==> config.mk <==
export PLATFORM = asap7
export DESIGN_NAME = int8_multiplier
export DESIGN_NICKNAME = d
export VERILOG_FILES = /design/src/rtl/int8_mul_pkg.sv /design/src/rtl/int8_mul_array.sv /design/src/rtl/int8_multiplier.sv
export SDC_FILE = /design/constraint.sdc
export NUM_CORES = 1
export LEC_CHECK = 0
export BUFFER_PORTS_ARGS = -buffer_cell BUFx4_ASAP7_75t_R
export CAP_MARGIN = 25
export CORE_MARGIN = 1
export CORE_UTILIZATION = 55
export CORNER = TC
export DETAILED_ROUTE_END_ITERATION = 8
export GPL_TIMING_DRIVEN = 0
export HOLD_SLACK_MARGIN = 10.0
export PLACE_DENSITY = 0.87
export SLEW_MARGIN = 20
export SYNTH_ARGS = -nofsm -noshare
export SYNTH_HDL_FRONTEND = slang
export SYNTH_SLANG_ARGS = --single-unit
==> constraint.sdc <==
# times in ps, capacitances in fF
create_clock -name clk -period 3770 [get_ports clk]
set_input_delay 377 -clock clk [delete_from_list [all_inputs] [get_ports clk]]
set_output_delay 377 -clock clk [all_outputs]
set_load 2 [all_outputs]
==> src/rtl/int8_mul_pkg.sv <==
// Shared widths, types and the ripple-carry helper used by the 8x8 array multiplier.
package int8_mul_pkg;

    localparam int OPW   = 8;
    localparam int PRODW = 16;

    typedef logic [OPW-1:0]   operand_t;
    typedef logic [PRODW-1:0] product_t;

    // One adder row: a bit-serial carry chain across the full product width.
    function automatic product_t rca_add(input product_t x, input product_t z);
        product_t s;
        logic     c;
        s = '0;
        c = 1'b0;
        for (int k = 0; k < PRODW; k++) begin
            s[k] = x[k] ^ z[k] ^ c;
            c    = (x[k] & z[k]) | (c & (x[k] ^ z[k]));
        end
        return s;
    endfunction

endpackage

==> src/rtl/int8_mul_array.sv <==
// Purely combinational unsigned 8x8 array multiplier: AND plane plus seven ripple-carry rows.
module int8_mul_array
    import int8_mul_pkg::*;
(
    input  operand_t a_i,
    input  operand_t b_i,
    output product_t p_o
);

    // Partial product i is a gated by b[i], shifted left by i, folded into the running sum.
    always_comb begin
        product_t acc_s;
        product_t pp_s;
        acc_s = {8'h00, a_i & {OPW{b_i[0]}}};
        pp_s  = '0;
        for (int i = 1; i < OPW; i++) begin
            pp_s  = {8'h00, a_i & {OPW{b_i[i]}}} << i;
            acc_s = rca_add(acc_s, pp_s);
        end
        p_o = acc_s;
    end

endmodule

==> src/rtl/int8_multiplier.sv <==
// Unsigned 8x8 multiplier: combinational low byte/overflow plus a one-cycle registered capture path.
module int8_multiplier
    import int8_mul_pkg::*;
(
    input  logic              clk,
    input  logic              rst_n,
    input  logic [OPW-1:0]    a,
    input  logic [OPW-1:0]    b,
    output logic [OPW-1:0]    y,
    output logic              ovf,
    input  logic              in_valid,
    output logic [PRODW-1:0]  p_q,
    output logic              ovf_q,
    output logic              out_valid
);

    product_t   prod_s;
    product_t   p_d;
    logic       ovf_d;
    logic       valid_d;

    int8_mul_array u_array (
        .a_i (a),
        .b_i (b),
        .p_o (prod_s)
    );

    assign y   = prod_s[OPW-1:0];
    assign ovf = |prod_s[PRODW-1:OPW];

    // Capture on request; otherwise hold the product and drop the valid pulse.
    always_comb begin
        p_d     = p_q;
        ovf_d   = ovf_q;
        valid_d = 1'b0;
        if (in_valid) begin
            p_d     = prod_s;
            ovf_d   = ovf;
            valid_d = 1'b1;
        end else begin
            valid_d = 1'b0;
        end
    end

    // Output registers with asynchronous clear.
    always_ff @(posedge clk or negedge rst_n) begin
        if (!rst_n) begin
            p_q       <= 16'h0000;
            ovf_q     <= 1'b0;
            out_valid <= 1'b0;
        end else begin
            p_q       <= p_d;
            ovf_q     <= ovf_d;
            out_valid <= valid_d;
        end
    end

endmodule

### Word-level counts from Yosys, hierarchy flattened

Index checks and enable logic that the tools add are counted.

* register bits after elaboration: 18
* input bits: 19
* output and inout bits: 27
* logic and storage cells: 269

* reductions and logical operators: 1
* bitwise operators: 264
* muxes and demuxes: 1

Operators with widths (count)
* $and A1 B1 Y1: 104
* $xor A1 B1 Y1: 104
* $and A8 B8 Y8: 8
* $or A1 B1 Y1: 48
* $reduce_or A8 Y1: 1
* $mux W1: 1

### Longest topological paths before layout

Gate-level depths: netlist (run 1).

* depth in word-level cells: 41
* mapped depth: 41
* depth with buffers taken out: 40

### Modules after synthesis

Synthesis (run 1) repeated with hierarchy kept, for this count alone.

* cell total of the unflattened synthesis: 317
* area, all modules: 34.263 µm²

By module, submodules not included
* int8_mul_array: cells an instance 240, times used 1, seq. area each 0.000 µm², area each 23.051 µm²
* int8_multiplier: cells an instance 77, times used 1, seq. area each 6.823 µm², area each 11.212 µm²

### Worst setup path before layout (run 1)

No wires, ideal clock.

* path kind: input port to output port
* start: in a[0]
* end: out ovf
* data arrival time: 1448.4 ps
* setup slack: 1944.6 ps
* required time: 3393.0 ps
* buffers on the path: 1
* stages on the path: 41
* path through: BUFx4f -> AND2x2 -> AND3x1 -> INVx1 -> FAx1 -> FAx1 -> INVx1 -> FAx1 -> INVx1 -> FAx1 -> INVx1 -> FAx1 -> INVx1 -> FAx1 -> INVx1 -> FAx1 -> INVx1 -> FAx1 -> [... 5 more ...] -> FAx1 -> INVx1 -> FAx1 -> INVx1 -> FAx1 -> INVx1 -> FAx1 -> INVx1 -> FAx1 -> INVx1 -> FAx1 -> INVx1 -> FAx1 -> FAx1 -> INVx1 -> AND4x1 -> AND5x1 -> INVx1

RTL lines
* from (decl): line int8_multiplier.sv:7 `input logic [OPW-1:0] a,`
* $and A8 B8 Y8: line int8_mul_array.sv:17 `pp_s = {8'h00, a_i & {OPW{b_i[i]}}} << i;`
* $and A1 B1 Y1 (2 in series): line int8_mul_pkg.sv:18 `c = (x[k] & z[k]) | (c & (x[k] ^ z[k]));`
* $or A1 B1 Y1: line int8_mul_pkg.sv:18
* $and A1 B1 Y1 or $xor A1 B1 Y1 (tied branches): line int8_mul_pkg.sv:18, int8_mul_pkg.sv:17
* $or A1 B1 Y1 or $xor A1 B1 Y1 (tied branches): line int8_mul_pkg.sv:18, int8_mul_pkg.sv:17
* $and A1 B1 Y1 or $xor A1 B1 Y1 (tied branches): line int8_mul_pkg.sv:18, int8_mul_pkg.sv:17
* $or A1 B1 Y1 or $xor A1 B1 Y1 (tied branches): line int8_mul_pkg.sv:18, int8_mul_pkg.sv:17
* $and A1 B1 Y1 or $xor A1 B1 Y1 (tied branches): line int8_mul_pkg.sv:18, int8_mul_pkg.sv:17
* [... 22 more ...]
* $or A1 B1 Y1, or another cell as far along: line int8_mul_pkg.sv:18
* $and A1 B1 Y1 or $xor A1 B1 Y1 (tied branches): line int8_mul_pkg.sv:18, int8_mul_pkg.sv:17
* $or A1 B1 Y1 or $xor A1 B1 Y1 (tied branches): line int8_mul_pkg.sv:18
* $xor A1 B1 Y1 or $and A1 B1 Y1 (tied branches): line int8_mul_pkg.sv:17, int8_mul_pkg.sv:18
* $xor A1 B1 Y1 or $or A1 B1 Y1 (tied branches): line int8_mul_pkg.sv:17, int8_mul_pkg.sv:18
* $xor A1 B1 Y1 *: line int8_mul_pkg.sv:17 `s[k] = x[k] ^ z[k] ^ c;`
* via prod_s[13]: line int8_multiplier.sv:17 `product_t prod_s;`
* $reduce_or A8 Y1 *: line int8_multiplier.sv:29 `assign ovf = |prod_s[PRODW-1:OPW];`
* to (decl): line int8_multiplier.sv:10 `output logic ovf,`

The timed path passes the listed nets; every way through them passes the cells marked *.

### Worst setup path after layout (run 1)

Ends and elaborated chain as after synthesis.

==> flow_summary_export.csv, run 1 <==
group,metric,value,unit
clocking,ctsHoldBuffers,0,
hold_path,hp-start,"p_q[13]",
detailed_routing,drt-m2-wl,178,µm
worst_setup_path,critPathArrivalTime,1580,ps
timing,period_needed,1957,ps
timing,finalCritPeriodShare,0.519,
timing,rsz0062_at_grt,"false",
timing,whs,68.2,ps
logic_synthesis,netlist_area,36.0,µm²
grt,grt_pass1_wl,1060,µm
grt,grt_pass1_vias,2596,
worst_setup_path,critPathSlowestCell,"FAx1",
logic_synthesis,async_flop_share,1.00,
worst_setup_path,crit_path_end_kind,"primary output",
hold_path,hold_end,"p_q[13]",
placement,port_buffers,39,
layout,drive_above_1_share,0.375,
clocking,root_buffer,"BUFx2",
floorplanning,die_area,102,µm²
worst_setup_path,cpPeakStageDelay,86,ps
outcome,status,"complete, no violations",
clocking,clk_pin_slew,31,ps
timing,drv_slew,0,
worst_setup_path,rrSetupSlack,3646,ps
detailed_routing,wl,551,µm
detailed_routing,m3_length,294,µm
timing,max_freq,511,MHz
worst_setup_path,critPathLaunchType,"primary input",
logic_synthesis,synth_warnings,1,
hold_path,hold_path_class,"reg2reg",
timing,clock_skew,0,ps
logic_synthesis,yosysUniqueCellTypes,28,
detailed_routing,drc,0,
worst_setup_path,cp.required,3393,ps
clocking,cts_max_path_buffers,2,
flow_run,maxCapViolations,0,
worst_setup_path,reg2reg_depth,2,
power,p_leak,29.5,nW
timing,worstMarginPinSlew,106,ps
floorplanning,ioPinCount,46,
worst_setup_path,path_max_fanout,10,
detailed_routing,dr.first_iter.drc_count,53,
layout,final_cell_mix,"INVx1, AND2x2, FAx1",
clocking,h-tree-depth,1,
timing,setup_viol,0,
detailed_routing,num_vias,2354,
detailed_routing,avgViaCountPerCell,5.33,
floorplanning,core,63.0,µm²
clocking,cts_tree,"done",
placement,dpl.hpwl,522,µm
floorplanning,num_rows,29,
floorplanning,start_util,0.571,
worst_setup_path,path_class,"in2out",
clocking,cts_setup_buffers,0,
layout,nets,450,
clocking,cts_resized,0,
worst_setup_path,worstReg2RegStart,"p_q[2]",
detailed_routing,antenna_left,0,
clocking,cts.sinks,18,
logic_synthesis,synthFlopType,"DFFASRHQNx1",
logic_synthesis,ys_seq_area_frac,0.190,
clocking,clk_latency,46,ps
grt,gr-total-overflow,0,
layout,design_area,42.8,µm²
layout,diodes,0,
floorplanning,die_y,10.1,µm
timing,max-slew-margin-rel,0.668,
layout,synthToLayoutAreaGrowth,18.9,%
detailed_routing,m4_length,60,µm
layout,layout_commonest_cell,"INVx1",
grt,grt.total_usage,0.0783,
placement,place_area,42.4,µm²
timing,setup_tns,0,ps
grt,grt_max_degree,19,
power,ir_worst_vdd,0.000558,V
logic_synthesis,synth-seq-cells,18,
timing,hold_viol_final,0,
logic_synthesis,syn_area_per_cell,0.111,µm²
floorplanning,fp.dieW,10.1,µm
power,p_per_area,1810,nW/µm²
placement,place_congestion,0.577,
hold_path,hold_path_depth,2,
detailed_routing,firstDrtPassIters,3,
clocking,numCtsBuffers,3,
worst_setup_path,worstReg2RegEnd,"p_q[2]",
power,power.total,77.3,µW
logic_synthesis,syn_inst,324,
detailed_routing,wl_per_cell,1.25,µm
[Yosys cell counts (2+ instances only)]
| library cell | count | area, µm² |
|---|---|---|
| AND2x2 | 56 | 4.90 |
| AND3x1 | 7 | 0.612 |
| AND3x4 | 2 | 0.408 |
| AND5x1 | 3 | 0.350 |
| AO21x1 | 9 | 0.787 |
| AOI21x1 | 6 | 0.700 |
| BUFx2 | 15 | 1.09 |
| BUFx3 | 4 | 0.350 |
| BUFx6f | 3 | 0.437 |
| DFFASRHQNx1 | 18 | 6.82 |
| FAx1 | 46 | 9.39 |
| INVx1 | 104 | 4.55 |
| NAND2x1 | 14 | 1.22 |
| NOR2x1 | 8 | 0.700 |
| NOR2x2 | 4 | 0.583 |
| OA211x2 | 2 | 0.233 |
| OA21x2 | 8 | 0.816 |
| XNOR2x1 | 2 | 0.350 |
| XNOR2x2 | 4 | 0.642 |
[metal layers]
layer,up-vias,part of all wire,track usage
M7,-,0,0
M1,907,-,-
M2,1309,0.32,0.162
M4,20,0.11,0.0182
M3,118,0.53,0.174
M6,0,0,0
M5,0,0.034,0.0254
[per-stage QoR]
stage	util	worst slack, ps	cells
after floorplan	-	1945	341
after global placement	0.673	1825	438
after detailed placement	0.673	1804	438
after CTS	0.679	1800	442
after global routing	0.679	1729	442
final	0.679	1813	442
[power breakdown]
group / internal [mW] / switching [mW]
clock: 0.00171 / 0.00173
sequential: 0.00872 / 0.000952
combinational: 0.0294 / 0.0347
total: 0.0399 / 0.0374
[worst max-delay path: cells and delay by family]
family	cells	cell delay (ps)
buf+inv	21	400
fa+ha+maj	18	674
simple gates	4	122
[area by class of cell]
type / count / area [µm²]
Multi-Input combinational cell: 178 / 22.5
Fill cell: 332 / 20.2
Sequential cell: 18 / 6.82
Inverter: 104 / 4.55
Timing Repair Buffer: 39 / 3.98
Buffer: 23 / 2.00
Tap cell: 58 / 1.69
Tie cell: 18 / 0.787
Clock buffer: 4 / 0.394
[logic make-up (layout without fill, tap and decap cells)]
group,after synthesis,in the layout,synth area share
fa+ha+maj,46,46,0.261
simple gates,98,98,0.257
buf+inv,127,170,0.182
compound gates,28,28,0.0811
xor+xnor,6,6,0.0276
flops,18,18,0.190
other cells,1,18,0.00122
[worst max-delay path by stage]
| stage | start | end | slack [ps] | cells after the start |
|---|---|---|---|---|
| CTS | a[0] | ovf | 1800 | 43 |
| floorplan | a[0] | ovf | 1945 | 41 |
| global route | a[0] | ovf | 1729 | 43 |
| detailed placement | a[0] | ovf | 1804 | 43 |
| global placement | a[0] | ovf | 1825 | 43 |
| finish | a[0] | ovf | 1813 | 43 |
[state kept, by name (all words and copies together), names as in the netlist]
signal	flops
p_q	16
ovf_q	1
out_valid	1
Note: power is estimated with default switching activity, not from simulation.
==> run 2, diff against run 1 <==
- ABC_AREA: default -> 1
- clock period: 3770 -> 2050 ps (I/O delays scaled with it)
==> run 2 against run 1 <==
  * Sequential cell count stayed put
  * Wire length is 8.5% lower
  * Synthesized cell count is 3.1% lower
  * Register-to-register slack worse by 1700 ps
  * Critical path depth is 2 lower
  * First-iteration DRC count is 30% lower
  * Global-route usage is 0.79 points lower
  * Cell count is 2.7% lower
  * Critical path type unchanged
  * Highest routed layer unchanged
==> flow_summary_export.csv, run 2 <==
group,metric,value,unit
floorplanning,ioPinCount,46,
layout,drive_above_1_share,0.358,
worst_setup_path,path_max_fanout,8,
placement,place_area,41.6,µm²
timing,whs,71.1,ps
timing,setup_viol,0,
logic_synthesis,yosysMostFrequentCell,"INVx1",
timing,max-slew-margin-rel,0.739,
logic_synthesis,yosysUniqueCellTypes,26,
clocking,clk_pin_slew,31,ps
grt,grt_max_degree,19,
layout,diodes,0,
clocking,cts_setup_buffers,0,
timing,rsz0062_at_grt,"false",
logic_synthesis,ys_seq_area_frac,0.193,
hold_path,hp-start,"p_q[12]",
layout,design_area,42.0,µm²
placement,dpl.hpwl,481,µm
power,p_per_area,3390,nW/µm²
floorplanning,core,62.6,µm²
worst_setup_path,cp-startpoint,"a[1]",
detailed_routing,avgViaCountPerCell,5.14,
worst_setup_path,cpPeakStageDelay,84,ps
clocking,cts_tree,"done",
worst_setup_path,worstReg2RegStart,"p_q[2]",
worst_setup_path,critPathSlowestCell,"FAx1",
floorplanning,num_rows,29,
grt,grt_pass1_wl,967,µm
worst_setup_path,critPathLaunchType,"primary input",
detailed_routing,wl_per_cell,1.17,µm
detailed_routing,firstDrtPassIters,3,
placement,place_congestion,0.536,
grt,use_m2,0.147,
logic_synthesis,synthFlopType,"DFFASRHQNx1",
layout,final_cell_mix,"INVx1, AND2x2, FAx1",
clocking,cts_max_path_buffers,2,
logic_synthesis,syn_area_per_cell,0.113,µm²
outcome,status,"complete, no violations",
logic_synthesis,netlist_area,35.4,µm²
placement,port_buffers,37,
layout,largest_register,"p_q",
grt,gr-total-overflow,0,
flow_run,maxCapViolations,0,
grt,grt.busiest_layer,"M3",
clocking,cts_resized,0,
layout,nets,438,
placement,placed_cells,426,
grt,grt_pass1_vias,2359,
floorplanning,die_area,100,µm²
grt,grt.total_usage,0.0704,
logic_synthesis,synth_area_leaders,"FAx1, DFFASRHQNx1, AND2x2, INVx1, NAND2x1",
grt,grtUsagem4,0.0151,
detailed_routing,wl,504,µm
power,p_leak,28.2,nW
detailed_routing,antenna_left,0,
worst_setup_path,crit_top_cell,"FAx1",
timing,period_needed,1505,ps
worst_setup_path,crit_path_end_kind,"primary output",
timing,finalCritPeriodShare,0.734,
grt,m3_usage,0.159,
layout,final_cells,430,
clocking,numCtsBuffers,3,
layout,largest_register_ffs,16,
clocking,ctsHoldBuffers,0,
floorplanning,die_y,10.0,µm
floorplanning,start_util,0.565,
worst_setup_path,critPathArrivalTime,1300,ps
timing,worstMarginPinSlew,83.4,ps
layout,reg_top3,"p_q: 16 flops, out_valid: 1 flops, ovf_q: 1 flops",
logic_synthesis,async_flop_share,1.00,
timing,drv_slew,0,
clocking,clk_latency,45,ps
timing,max_freq,664,MHz
logic_synthesis,synth_area_leader_cell,"FAx1",
logic_synthesis,yosys.area.top_type_share,0.265,
detailed_routing,dr.first_iter.drc_count,37,
timing,clock_skew,0,ps
power,ir_worst_vdd,0.000982,V
clocking,root_buffer,"BUFx2",
timing,setup_tns,0,ps
layout,layout_commonest_cell,"INVx1",
floorplanning,fp.dieW,10.0,µm
timing,hold_viol_final,0,
logic_synthesis,synth_warnings,1,
worst_setup_path,rrSetupSlack,1934,ps
detailed_routing,num_vias,2211,
logic_synthesis,syn_inst,314,
detailed_routing,drc,0,
logic_synthesis,synth-seq-cells,18,
clocking,h-tree-depth,1,
clocking,cts.sinks,18,
hold_path,hold_path_class,"reg2reg",
logic_synthesis,synthTopCellsByCount,"INVx1, AND2x2, FAx1",
worst_setup_path,cp.required,1845,ps
worst_setup_path,path_class,"in2out",
layout,synthToLayoutAreaGrowth,18.7,%
layout,fin_util,0.671,
==> run 2: cell types whose count changed after synthesis, moves of 5 or more <==
cell     previous run  this run
AND2x2             56        49
AND3x1              7         1
INVx1             104        96
NAND2x1            14        19
NOR2x1              8        18
XOR2x2              0         9
==> run 2: layout make-up <==
cell class	instances	area, µm²
Tie cell	18	0.787
Clock buffer	4	0.394
Fill cell	336	20.6
Inverter	97	4.26
Timing Repair Buffer	37	3.78
Buffer	20	1.78
Tap cell	58	1.69
Sequential cell	18	6.82
Multi-Input combinational cell	178	22.5
==> run 2: kinds of logic (layout without fill, tap and decap cells) <==
logic type | after synthesis | in the layout | synth area share
buf+inv | 117 | 158 | 0.171
other cells | 1 | 18 | 0.00124
simple gates | 96 | 96 | 0.250
flops | 18 | 18 | 0.193
fa+ha+maj | 47 | 47 | 0.269
compound gates | 25 | 25 | 0.0701
xor+xnor | 10 | 10 | 0.0458
==> run 2: metrics by stage <==
| stage | total power [mW] | worst slack [ps] |
|---|---|---|
| after floorplan | 0.118 | 621 |
| after global placement | 0.136 | 546 |
| after detailed placement | 0.137 | 535 |
| after CTS | 0.143 | 533 |
| after global routing | 0.150 | 469 |
| final | 0.142 | 545 |
==> run 2: layer usage <==
| layer | wire [µm] | part of all wire |
|---|---|---|
| M2 | 167 | 0.33 |
| M3 | 276 | 0.55 |
| M4 | 44 | 0.087 |
| M5 | 16 | 0.032 |
| M6 | 0 | 0 |
| M7 | 0 | 0 |
==> run 2: worst max-delay path, delay by kind of cell <==
family        cells  cell delay (ps)
simple gates      5              104
buf+inv          18              342
fa+ha+maj        18              645
==> run 2: path summary, 6_finish.rpt <==
| path | to | cells past startpoint |
|---|---|---|
| max | ovf | 41 |
| min | p_q[12] | 2 |
| max reg2reg | p_q[2] | 2 |
| min reg2reg | p_q[12] | 2 |
| max in group asynchronous | p_q[14] | 1 |
| min in group asynchronous | p_q[2] | 1 |
==> run 2: power breakdown <==
part	leakage (nW)	internal (mW)	total (mW)	switching (mW)
clock	0.443	0.00314	0.00630	0.00316
combinational	24.6	0.0558	0.118	0.0621
sequential	3.15	0.0159	0.0180	0.00212
==> run 3, diff against run 2 <==
- CORE_UTILIZATION: 55 -> 52
- clock period: 2050 -> 1357 ps (I/O delays scaled with it)
==> run 3 against run 2 <==
  * Worst setup slack worse by 530 ps
  * Worst hold slack got worse by 0.39 ps
  * Core utilization down 1.5 points
  * Sequential cell count did not move
  * Critical path depth stayed put
  * Count of clock-buffer cells in the layout down 1
  * Wire length rose by 2.6%
  * Register-to-register slack worse by 690 ps
  * Clock power up 8.9%
  * Clock skew is the same
  * Sequential power up 52%
  * First-iteration DRC count increased by 68%
==> flow_summary_export.csv, run 3 (synthesis gave the netlist of run 2 again) <==
group,metric,value,unit
outcome,status,"complete, no violations",
detailed_routing,m4_length,60,µm
detailed_routing,firstDrtPassIters,3,
layout,largest_register,"p_q",
timing,max_freq,747,MHz
floorplanning,ioPinCount,46,
floorplanning,num_rows,30,
placement,dpl.hpwl,478,µm
grt,grt_pass1_wl,971,µm
worst_setup_path,critPathArrivalTime,1202,ps
power,power.total,214,µW
timing,max-slew-margin-rel,0.755,
floorplanning,fp.dieW,10.2,µm
detailed_routing,wl,517,µm
worst_setup_path,cp.required,1221,ps
layout,fillCellCount,349,
clocking,cts.sinks,18,
worst_setup_path,crit_path_end_kind,"primary output",
worst_setup_path,critPathSlowestCell,"FAx1",
detailed_routing,drt-m2-wl,161,µm
layout,final_cell_mix,"INVx1, AND2x2, FAx1",
layout,design_area,43.6,µm²
flow_run,maxCapViolations,0,
floorplanning,die_y,10.2,µm
floorplanning,die_area,105,µm²
timing,drv_slew,0,
detailed_routing,drc,0,
power,ir_worst_vdd,0.00143,V
detailed_routing,avgViaCountPerCell,5.12,
worst_setup_path,crit_top_cell,"FAx1",
floorplanning,core,66.5,µm²
clocking,ctsHoldBuffers,0,
clocking,numCtsBuffers,3,
detailed_routing,num_vias,2256,
placement,port_buffers,37,
worst_setup_path,critPathLaunchType,"primary input",
timing,setup_slack,18.9,ps
clocking,cts_tree,"done",
clocking,cts_max_path_buffers,2,
timing,period_needed,1338,ps
worst_setup_path,reg2reg_depth,2,
timing,clock_skew,0,ps
hold_path,hold_path_class,"reg2reg",
placement,pre_cts_ws,-22.2,ps
timing,setup_viol,0,
timing,finalCritPeriodShare,0.986,
layout,fin_util,0.656,
timing,hold_viol_final,0,
timing,worstMarginPinSlew,78.3,ps
worst_setup_path,cpPeakStageDelay,71,ps
clocking,root_buffer,"BUFx2",
grt,grt.total_usage,0.0704,
layout,drive_above_1_share,0.381,
grt,grt_pass1_vias,2462,
grt,grt_max_degree,19,
hold_path,hold_path_depth,2,
detailed_routing,highest_layer,"M5",
worst_setup_path,path_max_fanout,8,
detailed_routing,wl_per_cell,1.17,µm
power,p_leak,30.8,nW
floorplanning,start_util,0.532,
timing,rsz0062_at_grt,"true",
layout,reg_top3,"p_q: 16 flops, out_valid: 1 flops, ovf_q: 1 flops",
clocking,h-tree-depth,1,
layout,nets,448,
layout,largest_register_ffs,16,
worst_setup_path,path_class,"in2out",
detailed_routing,antenna_left,0,
detailed_routing,m3_length,273,µm
detailed_routing,dr.first_iter.drc_count,62,
clocking,clk_latency,44,ps
layout,layout_commonest_cell,"INVx1",
power,p_per_area,4900,nW/µm²
layout,diodes,0,
layout,synthToLayoutAreaGrowth,23.3,%
placement,place_congestion,0.554,
placement,place_area,41.6,µm²
grt,gr-total-overflow,0,
clocking,clk_pin_slew,29,ps
-- run 3: cell types whose count changed in the layout (fill, tap and decap cells not counted), sizes merged --
| cell | previous run | this run |
|---|---|---|
| BUF | 61 | 70 |
-- run 3: path summary, 6_finish.rpt --
check / from / endpoint / slack (ps)
max: a[1] / ovf / 19
min: p_q[10] / p_q[10] / 71
max reg2reg: p_q[7] / p_q[7] / 1241
min reg2reg: p_q[10] / p_q[10] / 71
max in group asynchronous: rst_n / p_q[4] / 1249
min in group asynchronous: rst_n / p_q[11] / 90
-- run 3: metal layers --
metal  global-route usage  up-vias
M4                 0.0216       18
M1                      -      879
M5                 0.0246        0
M7                      0        -
M3                  0.151      122
M6                      0        0
M2                  0.145     1237
-- run 3: area by class of cell --
| cell class | instances | area [µm²] | share of cell area |
|---|---|---|---|
| plain buffers | 20 | 2.38 | 0.0545 |
| clock buffers | 3 | 0.219 | 0.00502 |
| inverters | 97 | 4.26 | 0.0976 |
| multi-input cells | 178 | 22.6 | 0.519 |
| flip-flops and latches | 18 | 6.82 | 0.156 |
| well taps | 60 | 1.75 | 0.0401 |
| tie cells | 18 | 0.787 | 0.0181 |
| repair buffers | 47 | 4.75 | 0.109 |
-- run 3: what timing repair did --
item                       CTS  global route
pin swaps                    2            31
setup endpoints to repair    1             1
setup buffers                1             9
resized for setup            0            14
-- run 3: through the flow --
step,hold slack [ps],TNS [ps],instances
5_1_grt,72.3,-42.2,441
3_3_place_gp,72.2,-4.64,428
3_5_place_dp,72.4,-22.2,428
2_1_floorplan,70.8,0,331
6_report,70.7,0,441
4_1_cts,71.0,0,432
-- run 3: where the power goes --
group | switching (mW) | leakage (nW) | internal, mW | total [mW]
Clock | 0.00455 | 0.205 | 0.00231 | 0.00686
Sequential | 0.00320 | 3.15 | 0.0241 | 0.0273
Combinational | 0.0934 | 27.4 | 0.0862 | 0.180
Total | 0.101 | 30.8 | 0.113 | 0.214
-- run 3: critical path: cells and delay by family --
family / cells / cell delay [ps]
adders and majority gates: 18 / 643
buffers and inverters: 18 / 327
and+or+nand+nor: 5 / 91
